## src/rtl/rtx_cmd_rx.sv

```systemverilog
// ---------------------------------------------------------------------------
// rtx_cmd_rx -- byte-stream command receiver with a small command FIFO.
//
// Bytes arrive one per in_strobe cycle (while ena is high) and are assembled
// into commands {op, arg0, arg1}:
//   * 0x00              : NOP, discarded
//   * bit7 = 1          : short command, committed at once with args 0x00
//   * otherwise         : opcode, followed by arg0 and arg1
// With RTX_CMD_CSUM_EN defined, 3-byte frames carry a 4th byte that must
// equal op^arg0^arg1. Without it, the CSUM state does not exist and
// err_flags[2] stays 0.
//
// Completed commands are written into a first-word-fall-through FIFO. The
// downstream core pops the head entry with cmd_ready. The pop side keeps
// running even while ena is low.
//
// Parameters:
//   DEPTH   -- FIFO entries (power of 2, 2..16)
//   TIMEOUT -- idle enabled cycles tolerated inside a frame (1..255)
//
// Ports:
//   clk, rst_n          -- clock (rising edge), async active-low reset
//   ena                 -- enables the byte/FSM side
//   in_data, in_strobe  -- incoming byte and its valid strobe
//   err_clr             -- clears the sticky error flags
//   cmd_ready           -- downstream accepts the head command
//   cmd_valid           -- FIFO non-empty
//   cmd_op/arg0/arg1    -- head command fields (0x00 when empty)
//   fifo_level          -- current entry count
//   err_flags           -- sticky {csum, timeout, overflow}
// ---------------------------------------------------------------------------
module rtx_cmd_rx #(
  parameter int DEPTH   = 4,
  parameter int TIMEOUT = 255
) (
  input  logic                   clk,
  input  logic                   rst_n,
  input  logic                   ena,
  input  logic [7:0]             in_data,
  input  logic                   in_strobe,
  input  logic                   err_clr,
  input  logic                   cmd_ready,
  output logic                   cmd_valid,
  output logic [7:0]             cmd_op,
  output logic [7:0]             cmd_arg0,
  output logic [7:0]             cmd_arg1,
  output logic [$clog2(DEPTH):0] fifo_level,
  output logic [2:0]             err_flags
);

  localparam int AW = $clog2(DEPTH);
  localparam int LW = AW + 1;

  localparam logic [AW-1:0] PTR_ONE  = AW'(1);
  localparam logic [LW-1:0] LVL_ONE  = LW'(1);
  localparam logic [LW-1:0] LVL_FULL = LW'(DEPTH);
  localparam logic [7:0]    TO_LAST  = 8'(TIMEOUT - 1);

`ifdef RTX_CMD_CSUM_EN
  typedef enum logic [1:0] {IDLE, ARG0, ARG1, CSUM} state_t;
`else
  typedef enum logic [1:0] {IDLE, ARG0, ARG1} state_t;
`endif

  state_t      state_q, state_d;
  logic [7:0]  cnt_q, cnt_d;
  logic [7:0]  op_q, op_d;
  logic [7:0]  arg0_q, arg0_d;
`ifdef RTX_CMD_CSUM_EN
  logic [7:0]  arg1_q, arg1_d;
`endif

  logic        commit_req;
  logic [23:0] commit_data;
  logic        timeout_evt;
  logic        csum_evt;

  logic [23:0]   mem [DEPTH];
  logic [AW-1:0] wr_ptr, rd_ptr;
  logic          full, pop, push, ovf_evt;

  // -------------------------------------------------------------------------
  // Frame FSM: state and frame registers
  // -------------------------------------------------------------------------
  // NOTE: sequential state uses non-blocking (<=) so every register samples
  // the pre-edge values, independent of statement order.
  always_ff @(posedge clk or negedge rst_n) begin
    if (!rst_n) begin
      state_q <= IDLE;
      cnt_q   <= '0;
      op_q    <= '0;
      arg0_q  <= '0;
`ifdef RTX_CMD_CSUM_EN
      arg1_q  <= '0;
`endif
    end else begin
      state_q <= state_d;
      cnt_q   <= cnt_d;
      op_q    <= op_d;
      arg0_q  <= arg0_d;
`ifdef RTX_CMD_CSUM_EN
      arg1_q  <= arg1_d;
`endif
    end
  end

  // -------------------------------------------------------------------------
  // Frame FSM: next state, commit request, error events
  // -------------------------------------------------------------------------
  always_comb begin
    // NOTE: every output of this block gets a default first, so no path can
    // leave a variable unassigned and infer a latch.
    state_d     = state_q;
    cnt_d       = cnt_q;
    op_d        = op_q;
    arg0_d      = arg0_q;
`ifdef RTX_CMD_CSUM_EN
    arg1_d      = arg1_q;
`endif
    commit_req  = 1'b0;
    commit_data = '0;
    timeout_evt = 1'b0;
    csum_evt    = 1'b0;

    // ena low freezes state and the timeout counter entirely.
    if (ena) begin
      if (in_strobe) begin
        cnt_d = '0;
        case (state_q)
          IDLE: begin
            if (in_data[7]) begin
              commit_req  = 1'b1;
              commit_data = {in_data, 16'h0000};
            end else if (in_data != 8'h00) begin
              op_d    = in_data;
              state_d = ARG0;
            end
          end
          ARG0: begin
            arg0_d  = in_data;
            state_d = ARG1;
          end
          ARG1: begin
`ifdef RTX_CMD_CSUM_EN
            arg1_d  = in_data;
            state_d = CSUM;
`else
            commit_req  = 1'b1;
            commit_data = {op_q, arg0_q, in_data};
            state_d     = IDLE;
`endif
          end
`ifdef RTX_CMD_CSUM_EN
          CSUM: begin
            state_d = IDLE;
            if (in_data == (op_q ^ arg0_q ^ arg1_q)) begin
              commit_req  = 1'b1;
              commit_data = {op_q, arg0_q, arg1_q};
            end else begin
              csum_evt = 1'b1;
            end
          end
`endif
          default: state_d = IDLE;
        endcase
      end else if (state_q != IDLE) begin
        // Idle cycle inside a frame: the TIMEOUT-th one abandons the frame.
        if (cnt_q == TO_LAST) begin
          state_d     = IDLE;
          cnt_d       = '0;
          timeout_evt = 1'b1;
        end else begin
          cnt_d = cnt_q + 8'd1;
        end
      end
    end
  end

  // -------------------------------------------------------------------------
  // Command FIFO
  // -------------------------------------------------------------------------
  assign cmd_valid = (fifo_level != '0);
  assign full      = (fifo_level == LVL_FULL);
  assign pop       = cmd_valid & cmd_ready;
  // A pop in the same cycle frees the slot, so a full FIFO still accepts.
  assign push      = commit_req & (~full | pop);
  assign ovf_evt   = commit_req & full & ~pop;

  // NOTE: the storage array has no reset; emptiness is tracked by fifo_level
  // and the head outputs are gated with cmd_valid, so stale contents are
  // never visible.
  always_ff @(posedge clk) begin
    if (push) begin
      mem[wr_ptr] <= commit_data;
    end
  end

  always_ff @(posedge clk or negedge rst_n) begin
    if (!rst_n) begin
      wr_ptr     <= '0;
      rd_ptr     <= '0;
      fifo_level <= '0;
    end else begin
      // Power-of-2 depth: pointers wrap naturally modulo DEPTH.
      if (push) wr_ptr <= wr_ptr + PTR_ONE;
      if (pop)  rd_ptr <= rd_ptr + PTR_ONE;
      case ({push, pop})
        2'b10:   fifo_level <= fifo_level + LVL_ONE;
        2'b01:   fifo_level <= fifo_level - LVL_ONE;
        default: fifo_level <= fifo_level;
      endcase
    end
  end

  assign {cmd_op, cmd_arg0, cmd_arg1} = cmd_valid ? mem[rd_ptr] : 24'h000000;

  // -------------------------------------------------------------------------
  // Sticky error flags: a new event wins over a simultaneous clear.
  // -------------------------------------------------------------------------
  always_ff @(posedge clk or negedge rst_n) begin
    if (!rst_n) begin
      err_flags <= 3'b000;
    end else begin
      err_flags <= (err_clr ? 3'b000 : err_flags) | {csum_evt, timeout_evt, ovf_evt};
    end
  end

endmodule

```

## config.mk

```make
export PLATFORM = asap7
export DESIGN_NAME = rtx_cmd_rx
export DESIGN_NICKNAME = d
export VERILOG_FILES = /design/src/rtl/rtx_cmd_rx.sv
export SDC_FILE = /design/constraint.sdc
export NUM_CORES = 1
export LEC_CHECK = 0
export ABC_AREA = 1
export ABC_CLOCK_PERIOD_IN_PS = 300
export BUFFER_PORTS_ARGS = -buffer_cell BUFx4_ASAP7_75t_R
export CORE_UTILIZATION = 60
export CORNER = TC
export DETAILED_ROUTE_END_ITERATION = 16
export PLACE_DENSITY = 0.8
export SYNTH_ARGS = -nofsm -noshare
export SYNTH_HDL_FRONTEND = slang
export SYNTH_SLANG_ARGS = --single-unit
```

## constraint.sdc

```tcl
# times in ps, capacitances in fF
create_clock -name clk -period 300 [get_ports clk]
set_input_delay 30 -clock clk [delete_from_list [all_inputs] [get_ports clk]]
set_output_delay 30 -clock clk [all_outputs]
set_load 2 [all_outputs]
```

# ---- After elaboration in Yosys (flattened, before gate mapping)
# Memories as Yosys holds them, arrays and structs flattened.
# Cells that the tools add are included.
dict set report word_totals {
  mem_bits_rw 96
  memories 1
  romBits 0
  input_bits 14
  reg_bits 35
  word_cells 68
  out_inout_bits 31
  latchBits 0
}
dict set report op_classes {
  shift 0
  n_mul 0
  div_mod_pow 0
  bitwise_logic 9
  eq_ne 8
  addsub 5
  n_lt_le_gt_ge 0
  reduce_logical 11
  muxes 26
}
# memory depth word_bits read_ports rd_ports_with_merged_regs write_ports line
set mem_list {}
lappend mem_list {mem 4 24 1 0 1 78} ;# logic [23:0] mem [DEPTH];
# cell count
set ops {}
lappend ops {{2-to-1 mux 24 bit} 4}
lappend ops {{case mux 24 bit (2 select lines)} 1}
lappend ops {{2-to-1 mux 8 bit} 3}
lappend ops {{2-to-1 mux 2 bit} 5}
lappend ops {{AND reduction 5 bit} 2}
lappend ops {{2-to-1 mux 1 bit} 9}
lappend ops {{adder 8 x 1 -> 8 bit (second input constant)} 1}
lappend ops {{== test 8 bit (second input constant)} 1}
lappend ops {{nonzero test 2 bit} 4}
lappend ops {{nonzero test 8 bit} 1}
lappend ops {{inequality test 3 bit (second input constant)} 2}
lappend ops {{case mux 3 bit (2 select lines)} 1}
lappend ops {{adder 2 x 1 -> 2 bit (second input constant)} 2}
lappend ops {{AND 1 bit} 4}
lappend ops {{== test 2 x 1 -> 1 bit (second input constant)} 2}
lappend ops {{== test 2 bit (second input constant)} 2}
lappend ops {{case mux 2 bit (2 select lines)} 1}
lappend ops {{adder 3 x 1 -> 3 bit (second input constant)} 1}
lappend ops {{== test 3 bit (second input constant)} 1}
lappend ops {{2-to-1 mux 3 bit} 1}
lappend ops {{inverter 1 bit} 3}
lappend ops {{OR 3 x 2 -> 3 bit} 1}
lappend ops {{AND reduction 3 bit} 1}
lappend ops {{nonzero test 3 bit} 1}
lappend ops {{other kinds (5)} 5}

# ---- Longest topological paths before layout
# Gate-level depths: netlist of run 1.
dict set report logic_depth {
  ltp_word 7
  mapped_depth 10
  depth_no_buf 8
}

# ---- Least setup slack after synthesis of run 1
# No wires, ideal clock.
dict set report synth_path {
  path_kind {register to register}
  from {register state_q[0]}
  to {memory mem[1][14]}
  setup_time_ps 20.3
  t_arrival_ps 264.3
  period_less_slack_ps 284.5
  t_required_ps 279.7
  path_stages_with_launch 9
  slack_ps 15.5
  path_cell_list {DFFASRHQNx1 > NAND3x2 > NOR2x2 > NAND2x2 > NOR2x2 > NAND2x2 > BUFx12f > NOR2x2 > NOR2x2}
}
dict set report synth_via {
  elab_chain_cells 7
  elab_cells_between_ends 11
}
# item line
set synth_rtl {}
lappend synth_rtl {{from (decl)} 65} ;# state_t state_q, state_d;
lappend synth_rtl {{from (signal assigned)} 97} ;# state_q <= state_d;
lappend synth_rtl {{== test 2 bit / logical NOT 2 bit (equally long branches)} 129} ;# case (state_q)
lappend synth_rtl {{case mux 1 bit (2 select lines)} 129}
lappend synth_rtl {{2-to-1 mux 1 bit} 127} ;# if (in_strobe) begin
lappend synth_rtl {{2-to-1 mux 1 bit} 126} ;# if (ena) begin
lappend synth_rtl {{AND 1 bit} 186} ;# assign push = commit_req & (~full | pop);
lappend synth_rtl {{2-to-1 mux 1 bit} 193} ;# if (push) begin
lappend synth_rtl {{2-to-1 mux 1 bit (not written as such)} 194} ;# mem[wr_ptr] <= commit_data;
lappend synth_rtl {{to (decl)} 78}
# Parallel ways exist; a longest one is shown, timed or not.

# ---- Worst setup path in the final report of run 1
dict set report layout_path {
  from {register rd_ptr[1]}
  to {output port cmd_op[1]}
}
dict set report layout_via {
  elab_chain_cells 2
}
# item line
set layout_rtl {}
lappend layout_rtl {{from (decl)} 79} ;# logic [AW-1:0] wr_ptr, rd_ptr;
lappend layout_rtl {{from (signal assigned)} 206} ;# if (pop) rd_ptr <= rd_ptr + PTR_ONE;
lappend layout_rtl {{memory (4 x 24 bit)} -}
lappend layout_rtl {{2-to-1 mux 24 bit} 215} ;# assign {cmd_op, cmd_arg0, cmd_arg1} = cmd_valid ? mem[rd_ptr] : 24'h000000;
lappend layout_rtl {{to (decl)} 44} ;# output logic [7:0] cmd_op,
# Every way passes these cells.

==> results of run 1 <==
-- flip-flops by register name (all words and copies together) (netlist names), 3 cells and up --
register and flops:
cnt_q 8, arg0_q 8, fifo_level 3, mem 96, op_q 7
-- what timing repair did --
| item | in CTS | in global routing |
|---|---|---|
| endpoints found under the hold margin | 47 | 0 |
| gates resized for setup | 33 | 3 |
| endpoints found under the setup margin | 24 | 60 |
| cloned | 4 | 0 |
| pin swaps | 4 | 4 |
| hold buffers | 23 | 0 |
| setup buffers | 3 | 6 |
-- synth_stat cells, types with 2 or more instances --
master       count  area share, %
NAND2x2          6           0.81
NOR2x1         116            9.3
AO32x1           2           0.21
DFFHQNx1        96             26
NOR2x2          93             12
NOR3x1           2           0.30
OAI21x1         41            4.4
DFFASRHQNx1     34             12
BUFx3            4           0.32
NAND2x1         22            1.8
OA21x2          97            9.1
OR3x1            4           0.32
INVx1           59            2.4
AO21x1         103            8.3
AOI21x1         28            3.0
NAND3x1          6           0.89
BUFx2           40            2.7
OR4x1            3           0.28
AND2x2          12           0.97
BUFx12f          9            2.2
AND3x1          12           0.97
XOR2x2           7            1.0
-- per-stage QoR --
step / hold WS (ps) / cell area, sq um / utilization [%]
global route: 7.08 / 126 / 70.8
global placement: 48.3 / 115 / 64.9
floorplan: 8.84 / 110 / -
detailed placement: 48.5 / 115 / 64.9
finish: 7.39 / 126 / 70.8
CTS: 6.04 / 125 / 70.3
-- cells by family after synthesis --
logic type | after synthesis | share of synthesized area [%]
buffers and inverters | 114 | 7.80
XOR/XNOR | 7 | 1.03
other | 2 | 0.0806
flip-flops | 130 | 37.6
AO/OA/AOI/OAI | 271 | 25.0
AND/OR/NAND/NOR | 277 | 28.4
-- critical path, stage by stage, from the launching register on --
cell and delay [ps]:
DFFASRHQNx1 68, BUFx10 44, AO21x1 28, AO21x1 24, AOI21x1 15, BUFx4 28
-- per-layer routing --
metal  up-vias  wire length [um]
M7           -                 0
M1        2784                 -
M2        3999               711
M6           0                 0
M5           0                45
M4          52               269
M3         477              1120
-- where the power goes --
group	total, mW	internal [mW]	switching [mW]
clock	0.653	0.445	0.208
combinational	1.76	0.886	0.874
sequential	1.05	0.910	0.143
-- worst max-delay path by stage --
stage                                start                    to
floorplan           state_q[0]$_DFFE_PN0P_  mem[1][14]$_DFFE_PP_
global placement    state_q[1]$_DFFE_PN0P_   mem[2][6]$_DFFE_PP_
detailed placement  state_q[1]$_DFFE_PN0P_   mem[2][9]$_DFFE_PP_
CTS                  rd_ptr[1]$_DFFE_PN0P_             cmd_op[1]
global route         rd_ptr[1]$_DFFE_PN0P_           cmd_arg0[7]
finish               rd_ptr[1]$_DFFE_PN0P_             cmd_op[1]
-- final cells by class --
cell class              instances  area [sq um]  area share (%)
clock buffers                  30          6.37            5.08
clock inverters                 2         0.146           0.116
inverters                      60          2.83            2.25
multi-input cells             555          59.4            47.3
flip-flops and latches        130          40.9            32.6
well taps                      98          2.86            2.28
tie cells                      35          1.53            1.22
repair buffers                110          11.5            9.18
==> metrics.md, run 1 <==
| Metric | Value |
|---|---|
| Vias in the first global route | `6828` |
| Gr usage total | `11.3%` |
| CP max FO | `48` |
| Most frequent cells in the layout | `NOR2x1, AO21x1, OA21x2, DFFHQNx1, NOR2x2` |
| Die width | `15.5 um` |
| Clock skew | `5.05 ps` |
| Port Buffers | `43` |
| #FFs+latches synth | `130` |
| Ys async rst share | `26.2%` |
| Worst Tran Pin Value | `157 ps` |
| Reg2reg end | `wr_ptr[1]$_DFFE_PN0P_` |
| Inst Count DP | `953` |
| Post-route ant nets | `0` |
| Skew-Pair Late Insertion Delay | `83 ps` |
| H-tree depth | `4` |
| Top Usage Layer GRT | `M2` |
| Relative slew slack | `51.0%` |
| Post-synthesis cell type count | `27` |
| Commonest non-fill, non-tap cell in the layout | `NOR2x1` |
| Starting Density | `61.3%` |
| Io pins | `45` |
| WL final | `2150 um` |
| Root Driver | `BUFx4` |
| Post-synth top flop | `DFFHQNx1` |
| R2R Setup Slk | `-4 ps` |
| Crit end category | `primary output` |
| Syn Inst Count | `801` |
| GP Congestion | `0.612` |
| Die area | `239 sq um` |
| Violated checks | `negative setup slack` |
| Layout cell share with drive strength beyond 1 | `39.7%` |
| Pleak | `108 nW` |
| WL/cell | `2.11 um` |
| Outcome | `finished, violations left` |
| Final #Nets | `923` |
| Total CTS buffers | `17` |
| Final slew viol count | `0` |
| Mean number of vias per cell | `7.17` |
| Unrepaired setup endpoints after global routing | `yes` |
| CTS tree | `built` |
| CTS Sinks | `130` |
| Max VDD drop | `0.00753 V` |
| Mapped cell area | `109 sq um` |
| Die span in y | `15.5 um` |
| # DRC | `0` |
| Total grt overflow | `0` |
| Pwr dens | `27600 nW/um^2` |
| Vias | `7312` |
| GR Util M3 | `23.5%` |
| Filler Cell Count | `802` |
| Synth Area per Inst | `0.136 sq um` |
| Final hold viol count | `0` |
| Worst EP arrival | `295 ps` |
| Routing usage on M2 | `25.7%` |
| GRT M4 Usage | `3.10%` |
| Fmax | `3070 MHz` |
| Post-DP HPWL | `1360 um` |
| Reg2reg path depth | `7` |
| Core area | `177 sq um` |
| Clock Path Buffers | `2` |
| Launch point of the worst reg-to-reg path | `fifo_level[1]$_DFFE_PN0P_` |
| Worst-path clk slew | `15 ps` |
| Register area share after synthesis | `37.6%` |
| TritonRoute pass-1 iters | `3` |
| Layout Cells excl Fill | `1020` |
| CP Class | `reg2out` |
| First-pass GRT wire length | `3470 um` |
| Post-route setup TNS | `-521 ps` |
| Largest net degree at the start of global routing | `52` |
| Worst Slack Setup Final | `-25.3 ps` |
| Antenna diodes | `0` |
| Min Tclk post-route | `325 ps` |
| Post-place setup slack | `7.07 ps` |
| Syn. warnings | `1` |
| Final Cycle Share | `108%` |
| Worst min path class | `in2async` |
| Setup violators final | `36` |
| P&R area growth vs syn | `15.6%` |
| DRT iter0 DRCs | `193` |
| Tot Pwr | `3.47 mW` |
| Max-cap violations | `0` |
| CP Launch Type | `flop` |
| Num rows | `49` |
| Critical Path RT | `270 ps` |
No activity file was read; power rests on OpenSTA's default activity.
==> run 2, diff against run 1 <==
--- a/config.mk
+++ b/config.mk
@@ -8,6 +8,7 @@
 export ABC_AREA = 1
 export ABC_CLOCK_PERIOD_IN_PS = 300
 export BUFFER_PORTS_ARGS = -buffer_cell BUFx4_ASAP7_75t_R
+export CORE_MARGIN = 0.75
 export CORE_UTILIZATION = 60
 export CORNER = TC
 export DETAILED_ROUTE_END_ITERATION = 16
==> constraint.sdc (replaced) <==
# times in ps, capacitances in fF
create_clock -name clk -period 300 [get_ports clk]
set_input_delay 15 -clock clk [delete_from_list [all_inputs] [get_ports clk]]
set_output_delay 15 -clock clk [all_outputs]
set_load 2 [all_outputs]
==> run 2 against run 1 <==
- the flow still finishes with violations (negative setup slack)
- register-to-register slack better by 8 ps
- cell area down 0.20%
- die area down 6.4%
- sequential power about the same
- utilization down 0.42 points
- via count up 0.81%
- highest routed layer unchanged
==> metrics.md, run 2 (synthesis results as in run 1) <==
| Metric | Value |
|---|---|
| Pleak | `107 nW (-1.1%)` |
| TritonRoute pass-1 iters | `4 (+1)` |
| Min Tclk post-route | `311 ps (-14.6 ps)` |
| DRT iter0 DRCs | `104 (-46%)` |
| Post-route setup TNS | `-153 ps (+368 ps)` |
| Root Driver | `BUFx4` |
| CTS Sinks | `130 (unchanged)` |
| Total CTS buffers | `17 (unchanged)` |
| First-pass GRT wire length | `3450 um (-0.72%)` |
| Most frequent cells in the layout | `NOR2x1, AO21x1, OA21x2, DFFHQNx1, NOR2x2` |
| Largest register FFs | `96 (unchanged)` |
| Gr usage total | `12.1% (+0.76 points)` |
| Worst EP arrival | `296 ps (about the same)` |
| Final hold viol count | `0 (unchanged)` |
| Reg2reg path depth | `7 (unchanged)` |
| P&R area growth vs syn | `15.4%` |
| Max-cap violations | `0 (unchanged)` |
| Outcome | `finished, violations left` |
| Unrepaired setup endpoints after global routing | `yes` |
| H-tree depth | `4 (unchanged)` |
| Largest regs | `mem: 96 flops, arg0_q: 8 flops, cnt_q: 8 flops` |
| CTS tree | `built` |
| Post-route ant nets | `0 (unchanged)` |
| Final Cycle Share | `104% (-4.9 points)` |
| Setup violators final | `24 (-33%)` |
| Clock skew | `5.53 ps (+0.479 ps)` |
| Vias | `7371 (+0.81%)` |
| CP max FO | `6 (-88%)` |
| Layout cell share with drive strength beyond 1 | `40.1% (+0.39 points)` |
| GP Congestion | `0.595 (-2.7%)` |
| Antenna diodes | `0 (unchanged)` |
| Violated checks | `negative setup slack` |
| Starting Density | `61.0% (-0.25 points)` |
| Crit end category | `primary output` |
| Fin util | `70.4% (-0.42 points)` |
| Biggest register | `mem` |
| Relative slew slack | `52.7% (+1.7 points)` |
| Clock Path Buffers | `2 (unchanged)` |
| Total grt overflow | `0 (unchanged)` |
| Die span in y | `15.0 um (-3.2%)` |
| Io pins | `45 (unchanged)` |
| R2R Setup Slk | `4 ps (+8 ps)` |
| Worst min path class | `in2reg` |
| Hold Startpoint | `in_data[1]` |
| Worst Tran Pin Value | `151 ps (-5.37 ps)` |
| Crit. Startpoint | `fifo_level[0]$_DFFE_PN0P_` |
| WL/cell | `2.11 um (+0.22%)` |
| Commonest non-fill, non-tap cell in the layout | `NOR2x1` |
| Core area | `178 sq um (+0.40%)` |
| WL final | `2180 um (+1.3%)` |
| Final slew viol count | `0 (unchanged)` |
| Vias in the first global route | `6930 (+1.5%)` |
| Final #Nets | `935 (+1.3%)` |
| Post-DP HPWL | `1360 um (-0.36%)` |
| Worst-path clk slew | `14 ps (about the same)` |
| Skew-Pair Late Insertion Delay | `84 ps (about the same)` |
| Max VDD drop | `0.00683 V (-9.3%)` |
| Die area | `224 sq um (-6.4%)` |
| Critical Path RT | `285 ps (+15 ps)` |
| Mean number of vias per cell | `7.15 (-0.27%)` |
| Fmax | `3220 MHz (+4.7%)` |
| Hold Crit Depth | `4` |
| Launch point of the worst reg-to-reg path | `state_q[0]$_DFFE_PN0P_` |
| Hold WS | `3.64 ps (-3.75 ps)` |
| # DRC | `0 (unchanged)` |
| Num rows | `49 (unchanged)` |
| Die width | `15.0 um (-3.2%)` |
| CP Launch Type | `flop` |
| CP Class | `reg2out` |
| Port Buffers | `43 (unchanged)` |
| Pwr dens | `26900 nW/um^2 (-2.6%)` |
| Worst Slack Setup Final | `-10.8 ps (+14.6 ps)` |
| Largest net degree at the start of global routing | `52 (unchanged)` |
| Tot Pwr | `3.37 mW (-2.8%)` |
[run 2: changes by cell type in the layout (fill, tap and decap cells not counted), moves of 2 or more]
cell and delta:
BUFx10 -2, BUFx24 -3, NOR2x2 -2, BUFx4f +25, NOR2x1 +2, BUFx6f -2
BUFx4 -21, BUFx2 +13
[run 2: final timing paths]
check	end
min in group asynchronous	cnt_q[7]$_DFFE_PN0P_
max in group asynchronous	arg0_q[4]$_DFFE_PN0P_
hold reg to reg	cnt_q[6]$_DFFE_PN0P_
setup reg to reg	mem[2][15]$_DFFE_PP_
setup / recovery	cmd_arg0[2]
hold / removal	arg0_q[1]$_DFFE_PN0P_
[run 2: metrics by stage]
step,area [sq um],instances,worst slack (ps)
2_1_floorplan,110,834,15.5
3_3_place_gp,115,953,7.76
3_5_place_dp,115,953,5.12
4_1_cts,124,1019,-10.8
5_1_grt,125,1031,-22.8
6_report,125,1031,-10.8
[run 2: worst max-delay path, cell delays in order, from the launching register on]
cell         delay [ps]
DFFASRHQNx1          61
AND2x2               29
BUFx6f               18
NAND2x2              13
INVx4                18
BUFx12f              24
AOI21x1              19
BUFx4f               21
[run 2: final cells by class]
cell class                      count  area, sq um
Clock buffer                       28         4.93
Tap cell                           98         2.86
Timing Repair Buffer              122         12.8
Tie cell                           35         1.53
Inverter                           60         2.80
Fill cell                         793         52.6
Sequential cell                   130         40.9
Multi-Input combinational cell    555         59.2
Clock inverter                      3        0.219
[run 2: power by group]
group	leakage (nW)	switching (mW)	internal (mW)
Sequential	27.5	0.139	0.910
Clock	7.34	0.199	0.331
Combinational	72.1	0.891	0.899
Total	107	1.23	2.14
[run 2: layer usage]
metal / vias to the layer above / GRT usage [%] / wire length (um)
M2: 4062 / 26.9 / 750
M1: 2807 / - / -
M5: 0 / 2.47 / 34
M6: 0 / 0 / 0
M3: 459 / 26.3 / 1150
M7: - / 0 / 0
M4: 43 / 2.88 / 239
[run 2: repair_timing]
action                     CTS  global route
cloned                       4             0
hold buffers                28             7
hold endpoints to repair    56             7
setup endpoints to repair   24            57
setup buffers                3             5
resized for setup           48             0
pin swaps                    2             5
